[src/rtl/dev_timer_pkg.sv]
// Shared definitions for the dev_timer block: register map, CTRL fields,
// MODE codes, FSM encoding and the byte-lane write merge.
package dev_timer_pkg;

    localparam logic [1:0] ADDR_CTRL   = 2'b00;
    localparam logic [1:0] ADDR_PRESET = 2'b01;
    localparam logic [1:0] ADDR_COUNT  = 2'b10;
    localparam logic [1:0] ADDR_RSVD   = 2'b11;

    localparam int CTRL_EN      = 0;
    localparam int CTRL_MODE_LO = 1;
    localparam int CTRL_MODE_HI = 2;
    localparam int CTRL_IM      = 3;
    localparam int CTRL_W       = 4;

    localparam logic [1:0] MODE_ONESHOT = 2'b00;
    localparam logic [1:0] MODE_RELOAD  = 2'b01;

    typedef enum logic [1:0] {
        ST_IDLE = 2'b00,
        ST_LOAD = 2'b01,
        ST_CNT  = 2'b10,
        ST_INT  = 2'b11
    } state_t;

    // Lane i of the result comes from new_val when be[i] is set, else old_val.
    function automatic logic [31:0] merge_bytes(input logic [31:0] old_val,
                                                input logic [31:0] new_val,
                                                input logic [3:0]  be);
        logic [31:0] res;
        for (int i = 0; i < 4; i++) begin
            res[8*i +: 8] = be[i] ? new_val[8*i +: 8] : old_val[8*i +: 8];
        end
        return res;
    endfunction

endpackage

[src/rtl/dev_timer.sv]
// Memory-mapped down-counting timer with one-shot / auto-reload modes and a
// maskable interrupt flag.
module dev_timer
    import dev_timer_pkg::*;
#(
    parameter logic [31:0] PRESET_RST = 32'h0000_0000
) (
    input  logic        Clk,
    input  logic        Reset,
    input  logic [1:0]  Addr,
    input  logic        WE,
    input  logic [3:0]  BE,
    input  logic [31:0] DIN,
    output logic [31:0] DOUT,
    output logic        IRQ
);

    logic [CTRL_W-1:0] ctrl_q, ctrl_d;
    logic [31:0]       preset_q, preset_d;
    logic [31:0]       count_q, count_d;
    state_t            state_q, state_d;
    logic              irq_flag_q, irq_flag_d;

    logic       en;
    logic       im;
    logic [1:0] mode;
    logic       wr_ctrl, wr_preset;
    logic       im_toggle;
    logic       irq_set, irq_hw_clr, hw_en_clr;

    assign en   = ctrl_q[CTRL_EN];
    assign im   = ctrl_q[CTRL_IM];
    assign mode = ctrl_q[CTRL_MODE_HI:CTRL_MODE_LO];

    assign wr_ctrl   = WE && (Addr == ADDR_CTRL);
    assign wr_preset = WE && (Addr == ADDR_PRESET);
    assign im_toggle = wr_ctrl && BE[0] && (DIN[CTRL_IM] != im);

    always_comb begin
        state_d    = state_q;
        count_d    = count_q;
        irq_set    = 1'b0;
        irq_hw_clr = 1'b0;
        hw_en_clr  = 1'b0;
        case (state_q)
            ST_IDLE: begin
                if (en) state_d = ST_LOAD;
            end
            ST_LOAD: begin
                count_d = preset_q;
                state_d = ST_CNT;
            end
            ST_CNT: begin
                if (!en) begin
                    state_d = ST_IDLE;
                end else if (count_q > 32'd1) begin
                    count_d = count_q - 32'd1;
                end else begin
                    count_d = 32'd0;
                    state_d = ST_INT;
                    irq_set = 1'b1;
                end
            end
            ST_INT: begin
                if (mode == MODE_RELOAD) begin
                    state_d    = ST_LOAD;
                    irq_hw_clr = 1'b1;
                end else begin
                    state_d   = ST_IDLE;
                    hw_en_clr = 1'b1;
                end
            end
            default: state_d = ST_IDLE;
        endcase
    end

    // A CPU write to CTRL lands after the hardware EN clear, so it wins.
    always_comb begin
        ctrl_d = ctrl_q;
        if (hw_en_clr) ctrl_d[CTRL_EN] = 1'b0;
        if (wr_ctrl && BE[0]) ctrl_d = DIN[CTRL_W-1:0];
    end

    assign preset_d = wr_preset ? merge_bytes(preset_q, DIN, BE) : preset_q;

    // CTRL writes that flip IM are pure mask operations and keep the pending
    // flag; any other CTRL or PRESET write acknowledges it.
    always_comb begin
        irq_flag_d = irq_flag_q;
        if (irq_hw_clr || wr_preset || (wr_ctrl && !im_toggle)) irq_flag_d = 1'b0;
        if (irq_set) irq_flag_d = 1'b1;
    end

    always_ff @(posedge Clk or posedge Reset) begin
        if (Reset) begin
            ctrl_q     <= '0;
            preset_q   <= PRESET_RST;
            count_q    <= '0;
            state_q    <= ST_IDLE;
            irq_flag_q <= 1'b0;
        end else begin
            ctrl_q     <= ctrl_d;
            preset_q   <= preset_d;
            count_q    <= count_d;
            state_q    <= state_d;
            irq_flag_q <= irq_flag_d;
        end
    end

    always_comb begin
        DOUT = '0;
        case (Addr)
            ADDR_CTRL:   DOUT = {{(32-CTRL_W){1'b0}}, ctrl_q};
            ADDR_PRESET: DOUT = preset_q;
            ADDR_COUNT:  DOUT = count_q;
            ADDR_RSVD:   DOUT = '0;
            default:     DOUT = '0;
        endcase
    end

    assign IRQ = irq_flag_q & im;

endmodule
[config.mk]
export PLATFORM = ihp-sg13g2
export DESIGN_NAME = dev_timer
export DESIGN_NICKNAME = d
export VERILOG_FILES = /design/src/rtl/dev_timer_pkg.sv /design/src/rtl/dev_timer.sv
export SDC_FILE = /design/constraint.sdc
export NUM_CORES = 1
export LEC_CHECK = 0
export ABC_CLOCK_PERIOD_IN_PS = 1800
export BUFFER_PORTS_ARGS = -buffer_cell sg13g2_buf_4
export CELL_PAD_IN_SITES_DETAIL_PLACEMENT = 0
export CELL_PAD_IN_SITES_GLOBAL_PLACEMENT = 1
export CORE_UTILIZATION = 45
export DETAILED_ROUTE_END_ITERATION = 6
export PLACE_DENSITY = 0.82
export SYNTH_ARGS = -nofsm -noshare
export SYNTH_HDL_FRONTEND = slang
export SYNTH_SLANG_ARGS = --single-unit
[constraint.sdc]
create_clock -name Clk -period 1.8 [get_ports Clk]
set_input_delay 0.09 -clock Clk [delete_from_list [all_inputs] [get_ports Clk]]
set_output_delay 0.09 -clock Clk [all_outputs]
set_load 0.02 [all_outputs]
==> results.txt, run 1 <==
----------------------------------------------------
[CTS]
  Total setup buffers inserted after CTS ... 0
  CTS clk-pin slew, worst paths ... 0.03 ns
  Buffers from clock root to sink, at most ... 2
  Clock Latency Late Sink ... 0.34 ns
  Buffer type at the clock tree root ... sg13g2_buf_4
  Clock tree from TritonCTS ... done
  Clock buffer count from CTS ... 17
  H-tree lvl count ... 4
  Clock sink count ... 71

[Critical path]
  Kind of launch point of the worst setup path ... flip-flop
  Arrival time worst endpoint ... 1.78 ns
  Reg-to-reg setup timing slack ... 0.23 ns
  Worst r2r dst ... count_q[14]
  Worst reg-to-reg path cell count ... 6
  Type of the worst setup path ... reg2reg
  Crit Reg-Reg Startpoint ... count_q[6]
  Max Fanout on Critical Path ... 8
  CP endpoint kind ... flip-flop
  Launch point of the critical path ... count_q[6]
  Worst setup path end ... count_q[14]
  Required time at the endpoint of the critical path ... 2.01 ns

[Logic synthesis]
  Share of the synthesized area in the top cell type ... 45.8%
  Yosys Warn Count ... 1
  Number of distinct library cells after synthesis ... 31
  Number of flip-flops and latches in the synthesized netlist ... 71
  Top cells by area in the synthesized netlist ... sg13g2_dfrbpq_1 46%, sg13g2_mux2_1 8.4%, sg13g2_a22oi_1 7.0%
  Synth Cell Area ... 7600 um^2
  Multiplexer share of the synthesized area ... 8.36%
  Simple-gate area share of the yosys netlist ... 25.0%
  Ys flop type ... sg13g2_dfrbpq_1
  Xor/xnor share of the synthesized area ... 0.191%
  Synth Net Count ... 522
  Portion of the post-synthesis area used by sequential elements ... 45.8%
  Main combinational cell family by area after synthesis ... simple AND/OR/NAND/NOR gates
  Leading area contributor after synthesis ... sg13g2_dfrbpq_1
  Synth Instances ... 481
  Fraction of the mapped netlist area in compound gates ... 12.1%
  Avg Synthesized Cell Area ... 15.8 um^2

[STA]
  Worst rel slew slack ... 84.5%
  Clock skew after layout ... 0.00544 ns
  Ratio of final minimum period to clock period ... 87.2%
  Final period demand of the worst path ... 1.57 ns
  Max-fanout violation count ... 1
  Setup total negative slack ... 0 ns
  Fmax achieved ... 637 MHz
  Measured slew at the worst slew-check pin ... 0.390 ns
  Hold violation count in the final report ... 0
  Setup repair after global routing missed its margin ... no
  Number of max-slew violations in the final report ... 0
  Final setup violating endpoints ... 0
  Final worst-path setup slack ... 0.231 ns

[Drt]
  Total Wirelength ... 17.2 mm
  Vias after detailed routing ... 4023
  Number of DRC violations after detailed-routing iteration 0 ... 210
  Number of vias per cell after detailed routing ... 6.48
  # DRC ... 0
  Number of detailed-route iterations in the first pass ... 4
  WL per Instance ... 27.6 um
  Final antenna-violating net count ... 0

[Die]
  Taps Inserted ... 0
  Area of the die ... 27200 um^2
  Starting Density ... 47.0%
  Width of the die ... 165 um
  Cell Rows ... 33
  Height of the die ... 165 um
  I/O pins ... 74
  Placeable core region ... 16200 um^2

[Worst hold path]
  Worst min-delay path class ... in2reg

[Layout]
  Ratio of cells with drive above 1 in the final layout ... 15.9%
  Total inserted antenna cells ... 0
  Highest-count cells in the layout ignoring fill and taps ... 75 x sg13g2_buf_4, 71 x sg13g2_dfrbpq_1, 56 x sg13g2_buf_1
  Commonest non-fill, non-tap cell in the layout ... sg13g2_buf_4
  # nets final ... 655
  Area delta synth->final ... 26.4%

[Run]
  Maximum capacitance violations ... 0

[Placement]
  Hpwl dp ... 13.0 mm
  Port Buffers ... 73
  Final estimated routing congestion in global placement ... 0.499
  Post-placement setup slack ... 0.267 ns

[Power]
  Power density over cell area ... 644 nW/um^2
  Largest voltage drop on the vdd net ... 17.3 mV
  Leakage power summed over all cells ... 473 nW

[Run status]
  Outcome ... finished with violations
  Violated checks ... fanout limit

[GRT]
  Via count of the first global-routing pass ... 4138
  Pin count of the biggest net entering global routing ... 17
  Combined global-route utilization of all metal layers ... 8.90%
  Total congestion overflow ... 0
  Wire length of the first global-routing pass ... 27.6 mm
  Initial antenna violation count ... 0

----------------------------------------------------
-- per-layer routing --
metal | vias up | GRT usage, % | wire length [um]
Metal2 | 1879 | 21.7 | 8440
Metal4 | 3 | 0 | 518
Metal3 | 108 | 14.6 | 8150
Metal5 | - | 0 | 48
Metal1 | 2033 | - | -
-- cell usage after synthesis (2+ instances only) --
cell type and number:
sg13g2_nand2b_1 8, sg13g2_nor4_2 5, sg13g2_nor4_1 5, sg13g2_nor2b_1 9, sg13g2_and3_1 3, sg13g2_mux2_1 35
sg13g2_dfrbpq_1 71, sg13g2_buf_1 34, sg13g2_nor2_1 16, sg13g2_a22oi_1 49, sg13g2_or4_1 2, sg13g2_nand3b_1 11
sg13g2_nand3_1 42, sg13g2_a21o_1 2, sg13g2_buf_8 4, sg13g2_nand4_1 22, sg13g2_and2_1 20, sg13g2_nand2_1 33
sg13g2_and4_1 3, sg13g2_o21ai_1 26, sg13g2_nor3_1 9, sg13g2_or2_1 6, sg13g2_buf_2 10, sg13g2_inv_1 38
sg13g2_a21oi_1 12
-- critical path, stage by stage (launching register included) --
cell and delay [ns]:
sg13g2_dfrbpq_1 0.24, sg13g2_nor3_1 0.24, sg13g2_and4_1 0.24, sg13g2_nand3_1 0.31, sg13g2_buf_1 0.20, sg13g2_nand2_2 0.12
sg13g2_o21ai_1 0.10
-- repair_timing --
action / 4_1_cts / 5_1_grt
gates resized for setup: 0 / 0
hold buffers: 32 / 0
endpoints found under the hold margin: 36 / 0
endpoints found under the setup margin: 0 / 0
-- logic make-up (layout without fill, tap and decap cells) --
kind of cell / after synthesis / count (layout)
mux: 35 / 35
buf+inv: 87 / 227
flops: 71 / 71
xor+xnor: 1 / 1
compound gates: 90 / 90
simple gates: 197 / 197
-- power by group --
part / internal (mW) / switching (mW)
sequential: 2.86 / 0.407
combinational: 0.814 / 0.956
clock: 0.685 / 0.464
-- final cells by class --
class / count / area [um^2]
clock buffer: 17 / 392
clock inverter: 9 / 49.0
fill: 883 / 6560
inverter: 38 / 207
multi-input combinational: 323 / 3460
sequential: 71 / 3480
timing repair buffer: 163 / 2010
-- registers in the layout (all words and copies together), names as in the netlist --
register,count
state_q,2
count_q,32
irq_flag_q,1
preset_q,32
ctrl_q,4
-- how the worst min path moves through the flow --
stage                     slack [ns]     from           end  depth (start not counted)
after CTS                       0.03    BE[2]  preset_q[16]                          3
after global placement          0.25  DIN[20]  preset_q[20]                          3
after floorplan                 0.19   DIN[0]     ctrl_q[0]                          2
final                           0.03    BE[2]  preset_q[16]                          3
after global routing            0.02    BE[2]  preset_q[16]                          3
after detailed placement        0.26  DIN[20]  preset_q[20]                          3
-- metrics by stage --
step | hold slack (ns) | utilization (%) | power [mW] | cells | cell area [um^2]
6_report | 0.0350 | 59.4 | 6.18 | 621 | 9600
5_1_grt | 0.0207 | 59.4 | 6.52 | 621 | 9600
4_1_cts | 0.0277 | 59.4 | 6.19 | 621 | 9600
3_5_place_dp | 0.255 | 53.4 | 4.98 | 563 | 8640
3_3_place_gp | 0.255 | 53.4 | 4.94 | 563 | 8640
2_1_floorplan | 0.186 | - | 4.39 | 481 | 7600
Note: power is estimated with default switching activity, not from simulation.
==> run 2, diff against run 1 <==
- ABC_AREA: default -> 1
- CORE_UTILIZATION: 45 -> 44
- PLACE_DENSITY: 0.82 -> 0.83
==> results.txt, run 2 <==
----------------------------------------------------
[Run status]
  Outcome ... finished with violations
  Violated checks ... fanout limit

[Drt]
  Number of vias per cell after detailed routing ... 5.76 (-11%)
  Total Wirelength ... 14.8 mm (-14%)
  Vias after detailed routing ... 3655 (-9.1%)
  WL per Instance ... 23.2 um (-16%)
  # DRC ... 0 (unchanged)
  Final antenna-violating net count ... 0 (unchanged)
  Number of detailed-route iterations in the first pass ... 4 (unchanged)
  Number of DRC violations after detailed-routing iteration 0 ... 301 (+43%)

[Placement]
  Hpwl dp ... 11.5 mm (-11%)
  Port Buffers ... 73 (unchanged)
  Final estimated routing congestion in global placement ... 0.499 (-0.14%)
  Placed instance area ... 8280 um^2 (-4.1%)

[Die]
  Taps Inserted ... 0 (unchanged)
  Height of the die ... 162 um (-1.9%)
  Width of the die ... 162 um (-1.9%)
  Area of the die ... 26200 um^2 (-3.7%)
  Cell Rows ... 33 (unchanged)
  Starting Density ... 44.9% (-2.0 points)
  Placeable core region ... 15700 um^2 (-2.6%)
  I/O pins ... 74 (unchanged)

[STA]
  Clock skew after layout ... 0.00308 ns (-0.00236 ns)
  Fmax achieved ... 651 MHz (+2.1%)
  Measured slew at the worst slew-check pin ... 0.324 ns (-0.0660 ns)
  Setup total negative slack ... 0 ns (unchanged)
  Final setup violating endpoints ... 0 (unchanged)
  Hold violation count in the final report ... 0 (unchanged)
  Final period demand of the worst path ... 1.54 ns (-0.0325 ns)
  Max-fanout violation count ... 1 (unchanged)
  Ratio of final minimum period to clock period ... 85.4% (-1.8 points)
  Number of max-slew violations in the final report ... 0 (unchanged)
  Setup repair after global routing missed its margin ... no
  Worst rel slew slack ... 87.1% (+2.6 points)

[Layout]
  # nets final ... 669 (+2.1%)
  Highest-count cells in the layout ignoring fill and taps ... 93 x sg13g2_nand2_1, 74 x sg13g2_buf_4, 71 x sg13g2_dfrbpq_1
  Cell area after layout ... 9250 um^2 (-3.7%)
  Storage element area ... 3480 um^2 (unchanged)
  Number of filler instances in the final layout ... 872 (-1.2%)
  Commonest non-fill, non-tap cell in the layout ... sg13g2_nand2_1
  Ratio of cells with drive above 1 in the final layout ... 15.3% (-0.67 points)
  Registers with the most flip-flops ... count_q: 32 flops, preset_q: 32 flops, ctrl_q: 4 flops
  Area used by multi-input combinational logic ... 3100 um^2 (-11%)
  Total inserted antenna cells ... 0 (unchanged)
  Area delta synth->final ... 30.6%

[GRT]
  Via count of the first global-routing pass ... 3823 (-7.6%)
  Wire length of the first global-routing pass ... 24.1 mm (-13%)
  Initial antenna violation count ... 0 (unchanged)
  Combined global-route utilization of all metal layers ... 7.88% (-1.0 points)
  Pin count of the biggest net entering global routing ... 17 (unchanged)
  Total congestion overflow ... 0 (unchanged)

[Power]
  Largest voltage drop on the vdd net ... 27.3 mV (+58%)
  Leakage power summed over all cells ... 466 nW (-1.4%)
  Power density over cell area ... 644 nW/um^2 (about the same)

[Critical path]
  Required time at the endpoint of the critical path ... 2.00 ns (about the same)
  CP endpoint kind ... flip-flop
  Arrival time worst endpoint ... 1.74 ns (-0.04 ns)
  Type of the worst setup path ... reg2reg
  Kind of launch point of the worst setup path ... flip-flop
  Max Fanout on Critical Path ... 5 (-3)

[Logic synthesis]
  Leading area contributor after synthesis ... sg13g2_dfrbpq_1
  Share of the synthesized area in the top cell type ... 49.1% (+3.3 points)
  Number of flip-flops and latches in the synthesized netlist ... 71 (unchanged)
  Synth Cell Area ... 7080 um^2 (-6.8%)
  Synth Net Count ... 524 (+0.38%)
  Most numerous cell types in the synthesized netlist ... 93 x sg13g2_nand2_1, 71 x sg13g2_dfrbpq_1, 60 x sg13g2_o21ai_1, 59 x sg13g2_inv_1, 45 x sg13g2_a21oi_1
  Synth Instances ... 483 (+0.42%)
  Avg Synthesized Cell Area ... 14.7 um^2 (-7.2%)
  Yosys Warn Count ... 1 (unchanged)
  Top cells by area in the synthesized netlist ... sg13g2_dfrbpq_1 49%, sg13g2_nand2_1 9.5%, sg13g2_o21ai_1 7.7%
  Top-count cell post-synth ... sg13g2_nand2_1
  Number of distinct library cells after synthesis ... 22 (-29%)
  Ys flop type ... sg13g2_dfrbpq_1
  Portion of the post-synthesis area used by sequential elements ... 49.1% (+3.3 points)

[CTS]
  Buffer type at the clock tree root ... sg13g2_buf_4
  Total setup buffers inserted after CTS ... 0 (unchanged)
  Buffers from clock root to sink, at most ... 2 (unchanged)
  Clock Latency Late Sink ... 0.33 ns (about the same)
  Clock sink count ... 71 (unchanged)
  CTS clk-pin slew, worst paths ... 0.03 ns (about the same)
  Clock buffer count from CTS ... 17 (unchanged)
  Gates resized, CTS repair ... 0 (unchanged)
  Clock tree from TritonCTS ... done
  H-tree lvl count ... 4 (unchanged)

[Run]
  Maximum capacitance violations ... 0 (unchanged)

[Worst hold path]
  Worst min-delay path class ... in2reg

----------------------------------------------------
[run 2: changes by cell type after synthesis, moves of 19 or more]
cell and delta:
sg13g2_o21ai_1 +34, sg13g2_a22oi_1 -23, sg13g2_and2_1 -19, sg13g2_inv_1 +21, sg13g2_nand2_1 +60, sg13g2_a21oi_1 +33, sg13g2_nand3_1 -25, sg13g2_nor2_1 +21
[run 2: timing repair]
item                                    in CTS  in global routing
endpoints found under the hold margin       36                  0
endpoints found under the setup margin       0                  0
hold buffers                                32                  0
[run 2: critical path: stages, from the launching register on]
cell	delay, ns
sg13g2_dfrbpq_1	0.21
sg13g2_nor2_2	0.12
sg13g2_nand2_2	0.10
sg13g2_nor2_2	0.11
sg13g2_nand4_1	0.16
sg13g2_buf_1	0.15
sg13g2_nor2b_1	0.14
sg13g2_nand2_1	0.12
sg13g2_o21ai_1	0.11
sg13g2_nand3_1	0.10
sg13g2_a21oi_1	0.08
[run 2: cell type report]
cell class	count	share of cell area, %
Sequential cell	71	37.6
Clock inverter	9	0.530
Multi-Input combinational cell	329	33.5
Inverter	59	3.47
Clock buffer	17	4.24
Timing Repair Buffer	150	20.6
[run 2: routing by layer]
layer   up-vias  global-route usage [%]  routed length [um]
Metal5        -                       0                   0
Metal1     1971                       -                   -
Metal4        0                       0                 360
Metal3       76                    12.6                6610
Metal2     1608                    19.8                7780
[run 2: cell families (layout without fill, tap and decap cells)]
logic type / count (synthesis) / count (layout) / share of synthesized area, %
simple gates: 167 / 167 / 18.5
mux: 28 / 28 / 7.18
buf+inv: 83 / 235 / 7.10
flops: 71 / 71 / 49.1
compound gates: 132 / 132 / 17.7
xor+xnor: 2 / 2 / 0.410
[run 2: report_power, final]
group | internal, mW | switching [mW]
logic | 0.698 | 0.988
clock network | 0.684 | 0.441
registers | 2.89 | 0.252
[run 2: final timing paths]
check | end | startpoint | cells past startpoint | slack, ns
setup / recovery | count_q[21] | count_q[1] | 10 | 0.26
hold / removal | irq_flag_q | WE | 4 | 0.03
setup reg to reg | count_q[21] | count_q[1] | 10 | 0.26
hold reg to reg | count_q[31] | count_q[31] | 2 | 0.31
max in group asynchronous | preset_q[13] | Reset | 4 | 1.18
min in group asynchronous | ctrl_q[1] | Reset | 2 | 0.06
[run 2: stage by stage]
step / total power [mW] / util, % / std cells / hold WS [ns] / worst slack, ns
detailed placement: 4.80 / 52.6 / 577 / 0.285 / 0.265
global placement: 4.75 / 52.6 / 577 / 0.285 / 0.297
floorplan: 4.19 / - / 483 / 0.214 / 0.264
CTS: 5.98 / 58.7 / 635 / 0.0200 / 0.246
finish: 5.95 / 58.7 / 635 / 0.0297 / 0.263
global route: 6.30 / 58.7 / 635 / 0.0285 / 0.0503
==> run 3, diff against run 2 <==
--- a/config.mk
+++ b/config.mk
@@ -8,5 +8,5 @@
 export ABC_AREA = 1
 export ABC_CLOCK_PERIOD_IN_PS = 1800
-export BUFFER_PORTS_ARGS = -buffer_cell sg13g2_buf_4
+export BUFFER_PORTS_ARGS = -buffer_cell sg13g2_buf_2
 export CELL_PAD_IN_SITES_DETAIL_PLACEMENT = 0
 export CELL_PAD_IN_SITES_GLOBAL_PLACEMENT = 1
==> constraint.sdc (replaced) <==
create_clock -name Clk -period 1.8 [get_ports Clk]
set_input_delay 0.36 -clock Clk [delete_from_list [all_inputs] [get_ports Clk]]
set_output_delay 0.36 -clock Clk [all_outputs]
set_load 0.02 [all_outputs]
==> results.txt, run 3 (same netlist as run 2, synthesis figures left out) <==
----------------------------------------------------
[Die]
  Width of the die ... 162 um (unchanged)
  Starting Density ... 44.9% (unchanged)
  I/O pins ... 74 (unchanged)
  Placeable core region ... 15700 um^2 (unchanged)
  Area of the die ... 26200 um^2 (unchanged)
  Cell Rows ... 33 (unchanged)
  Taps Inserted ... 0 (unchanged)
  Height of the die ... 162 um (unchanged)

[Layout]
  Total inserted antenna cells ... 0 (unchanged)
  Registers with the most flip-flops ... count_q: 32 flops, preset_q: 32 flops, ctrl_q: 4 flops
  Area delta synth->final ... 18.7%
  Commonest non-fill, non-tap cell in the layout ... sg13g2_nand2_1
  Share of the core filled with cells ... 53.4% (-5.3 points)
  Ratio of cells with drive above 1 in the final layout ... 17.6% (+2.4 points)
  # nets final ... 641 (-4.2%)
  Final std cells w/o fill ... 607 (-4.4%)
  Highest-count cells in the layout ignoring fill and taps ... 93 x sg13g2_nand2_1, 78 x sg13g2_buf_2, 71 x sg13g2_dfrbpq_1

[GRT]
  Pin count of the biggest net entering global routing ... 17 (unchanged)
  Via count of the first global-routing pass ... 3811 (-0.31%)
  Initial antenna violation count ... 0 (unchanged)
  Combined global-route utilization of all metal layers ... 7.98% (+0.095 points)
  Wire length of the first global-routing pass ... 24.0 mm (-0.24%)
  Total congestion overflow ... 0 (unchanged)

[Drt]
  Number of DRC violations after detailed-routing iteration 0 ... 254 (-16%)
  # DRC ... 0 (unchanged)
  Number of vias per cell after detailed routing ... 6.07 (+5.4%)
  Total Wirelength ... 15.0 mm (+1.7%)
  WL per Instance ... 24.7 um (+6.4%)
  Final antenna-violating net count ... 0 (unchanged)
  Number of detailed-route iterations in the first pass ... 4 (unchanged)
  Vias after detailed routing ... 3682 (+0.74%)

[Critical path]
  Type of the worst setup path ... reg2reg
  Arrival time worst endpoint ... 1.77 ns (+0.03 ns)
  Kind of launch point of the worst setup path ... flip-flop
  Worst reg-to-reg path cell count ... 9 (-1)
  CP endpoint kind ... flip-flop
  Required time at the endpoint of the critical path ... 2.00 ns (about the same)
  Max Fanout on Critical Path ... 8 (+3)

[STA]
  Clock skew after layout ... 0.00760 ns (+0.00452 ns)
  Final period demand of the worst path ... 1.57 ns (+0.0301 ns)
  Setup total negative slack ... 0 ns (unchanged)
  Max-fanout violation count ... 1 (unchanged)
  Number of max-slew violations in the final report ... 0 (unchanged)
  Measured slew at the worst slew-check pin ... 0.362 ns (+0.0386 ns)
  Hold violation count in the final report ... 0 (unchanged)
  Worst hold slack after final layout ... 0.215 ns (+0.185 ns)
  Worst rel slew slack ... 85.6% (-1.5 points)
  Final setup violating endpoints ... 0 (unchanged)
  Ratio of final minimum period to clock period ... 87.0% (+1.7 points)
  Setup repair after global routing missed its margin ... no
  Fmax achieved ... 638 MHz (-1.9%)

[Run]
  Maximum capacitance violations ... 0 (unchanged)

[Placement]
  Port Buffers ... 73 (unchanged)
  Hpwl dp ... 11.7 mm (+1.6%)
  Final estimated routing congestion in global placement ... 0.498 (-0.22%)
  Number of placed instances with taps included ... 580 (+0.52%)

[Power]
  PnR Total Power ... 5.85 mW (-1.7%)
  Largest voltage drop on the vdd net ... 10.2 mV (-63%)
  Leakage power summed over all cells ... 493 nW (+5.9%)
  Power density over cell area ... 696 nW/um^2 (+8.1%)

[CTS]
  Buffer type at the clock tree root ... sg13g2_buf_4
  CTS clk-pin slew, worst paths ... 0.03 ns (about the same)
  Buffers from clock root to sink, at most ... 2 (unchanged)
  Clock Latency Late Sink ... 0.34 ns (about the same)
  Clock buffer count from CTS ... 17 (unchanged)
  Clock sink count ... 71 (unchanged)
  H-tree lvl count ... 4 (unchanged)
  Clock tree from TritonCTS ... done
  Gates resized, CTS repair ... 0 (unchanged)

[Run status]
  Violated checks ... fanout limit
  Outcome ... finished with violations

[Worst hold path]
  Worst hold path cell count ... 2 (-2)
  Worst min-delay path class ... in2reg

----------------------------------------------------
## run 3: cell count changes in the layout (fill, tap and decap cells not counted)
cell / change
sg13g2_buf_1: -5
sg13g2_buf_2: +78
sg13g2_buf_4: -70
sg13g2_buf_8: +1
sg13g2_dlygate4sd3_1: -32
sg13g2_inv_1: -1
sg13g2_inv_2: +1
## run 3: layout make-up
type,count,area (um^2)
fillers,955,7340
inverters,59,323
multi-input cells,329,3100
repair buffers,122,1070
clock buffers,17,392
flip-flops and latches,71,3480
clock inverters,9,49.0
## run 3: metal layers
metal | part of all wire (%) | up-vias | track usage [%] | wire [um]
Metal5 | 0.047 | - | 0 | 7
Metal4 | 2.5 | 2 | 0 | 371
Metal1 | - | 1918 | - | -
Metal2 | 52 | 1685 | 19.7 | 7800
Metal3 | 46 | 77 | 12.9 | 6830
## run 3: worst paths after layout
kind | slack, ns | to | startpoint
worst max register to register | 0.23 | count_q[7] | count_q[24]
worst min-delay path | 0.22 | preset_q[30] | DIN[30]
max in group asynchronous | 1.01 | preset_q[18] | Reset
worst min register to register | 0.31 | preset_q[3] | preset_q[3]
worst max-delay path | 0.23 | count_q[7] | count_q[24]
min in group asynchronous | 0.31 | preset_q[6] | Reset
## run 3: report_power, final
group          internal (mW)  switching [mW]  total [mW]
logic                  0.588           0.981        1.57
registers               2.89           0.259        3.15
clock network          0.685           0.447        1.13
total                   4.16            1.69        5.85
## run 3: worst max-delay path, stage by stage (launching register included)
cell	delay, ns
sg13g2_dfrbpq_1	0.18
sg13g2_inv_1	0.11
sg13g2_nand3_1	0.11
sg13g2_inv_1	0.13
sg13g2_nand4_1	0.11
sg13g2_nor4_1	0.28
sg13g2_nor2_2	0.18
sg13g2_buf_1	0.18
sg13g2_o21ai_1	0.07
sg13g2_a22oi_1	0.07
## run 3: what timing repair did
item                       in CTS  in global routing
setup buffers                   0                  1
setup endpoints to repair       0                  1
hold buffers                    0                  0
## run 3: per-stage QoR
stage	instance area (um^2)	setup slack, ns
after floorplan	7080	0.477
after global placement	7960	0.275
after detailed placement	7960	0.240
after CTS	8400	0.221
after global routing	8400	0.118
final	8400	0.233
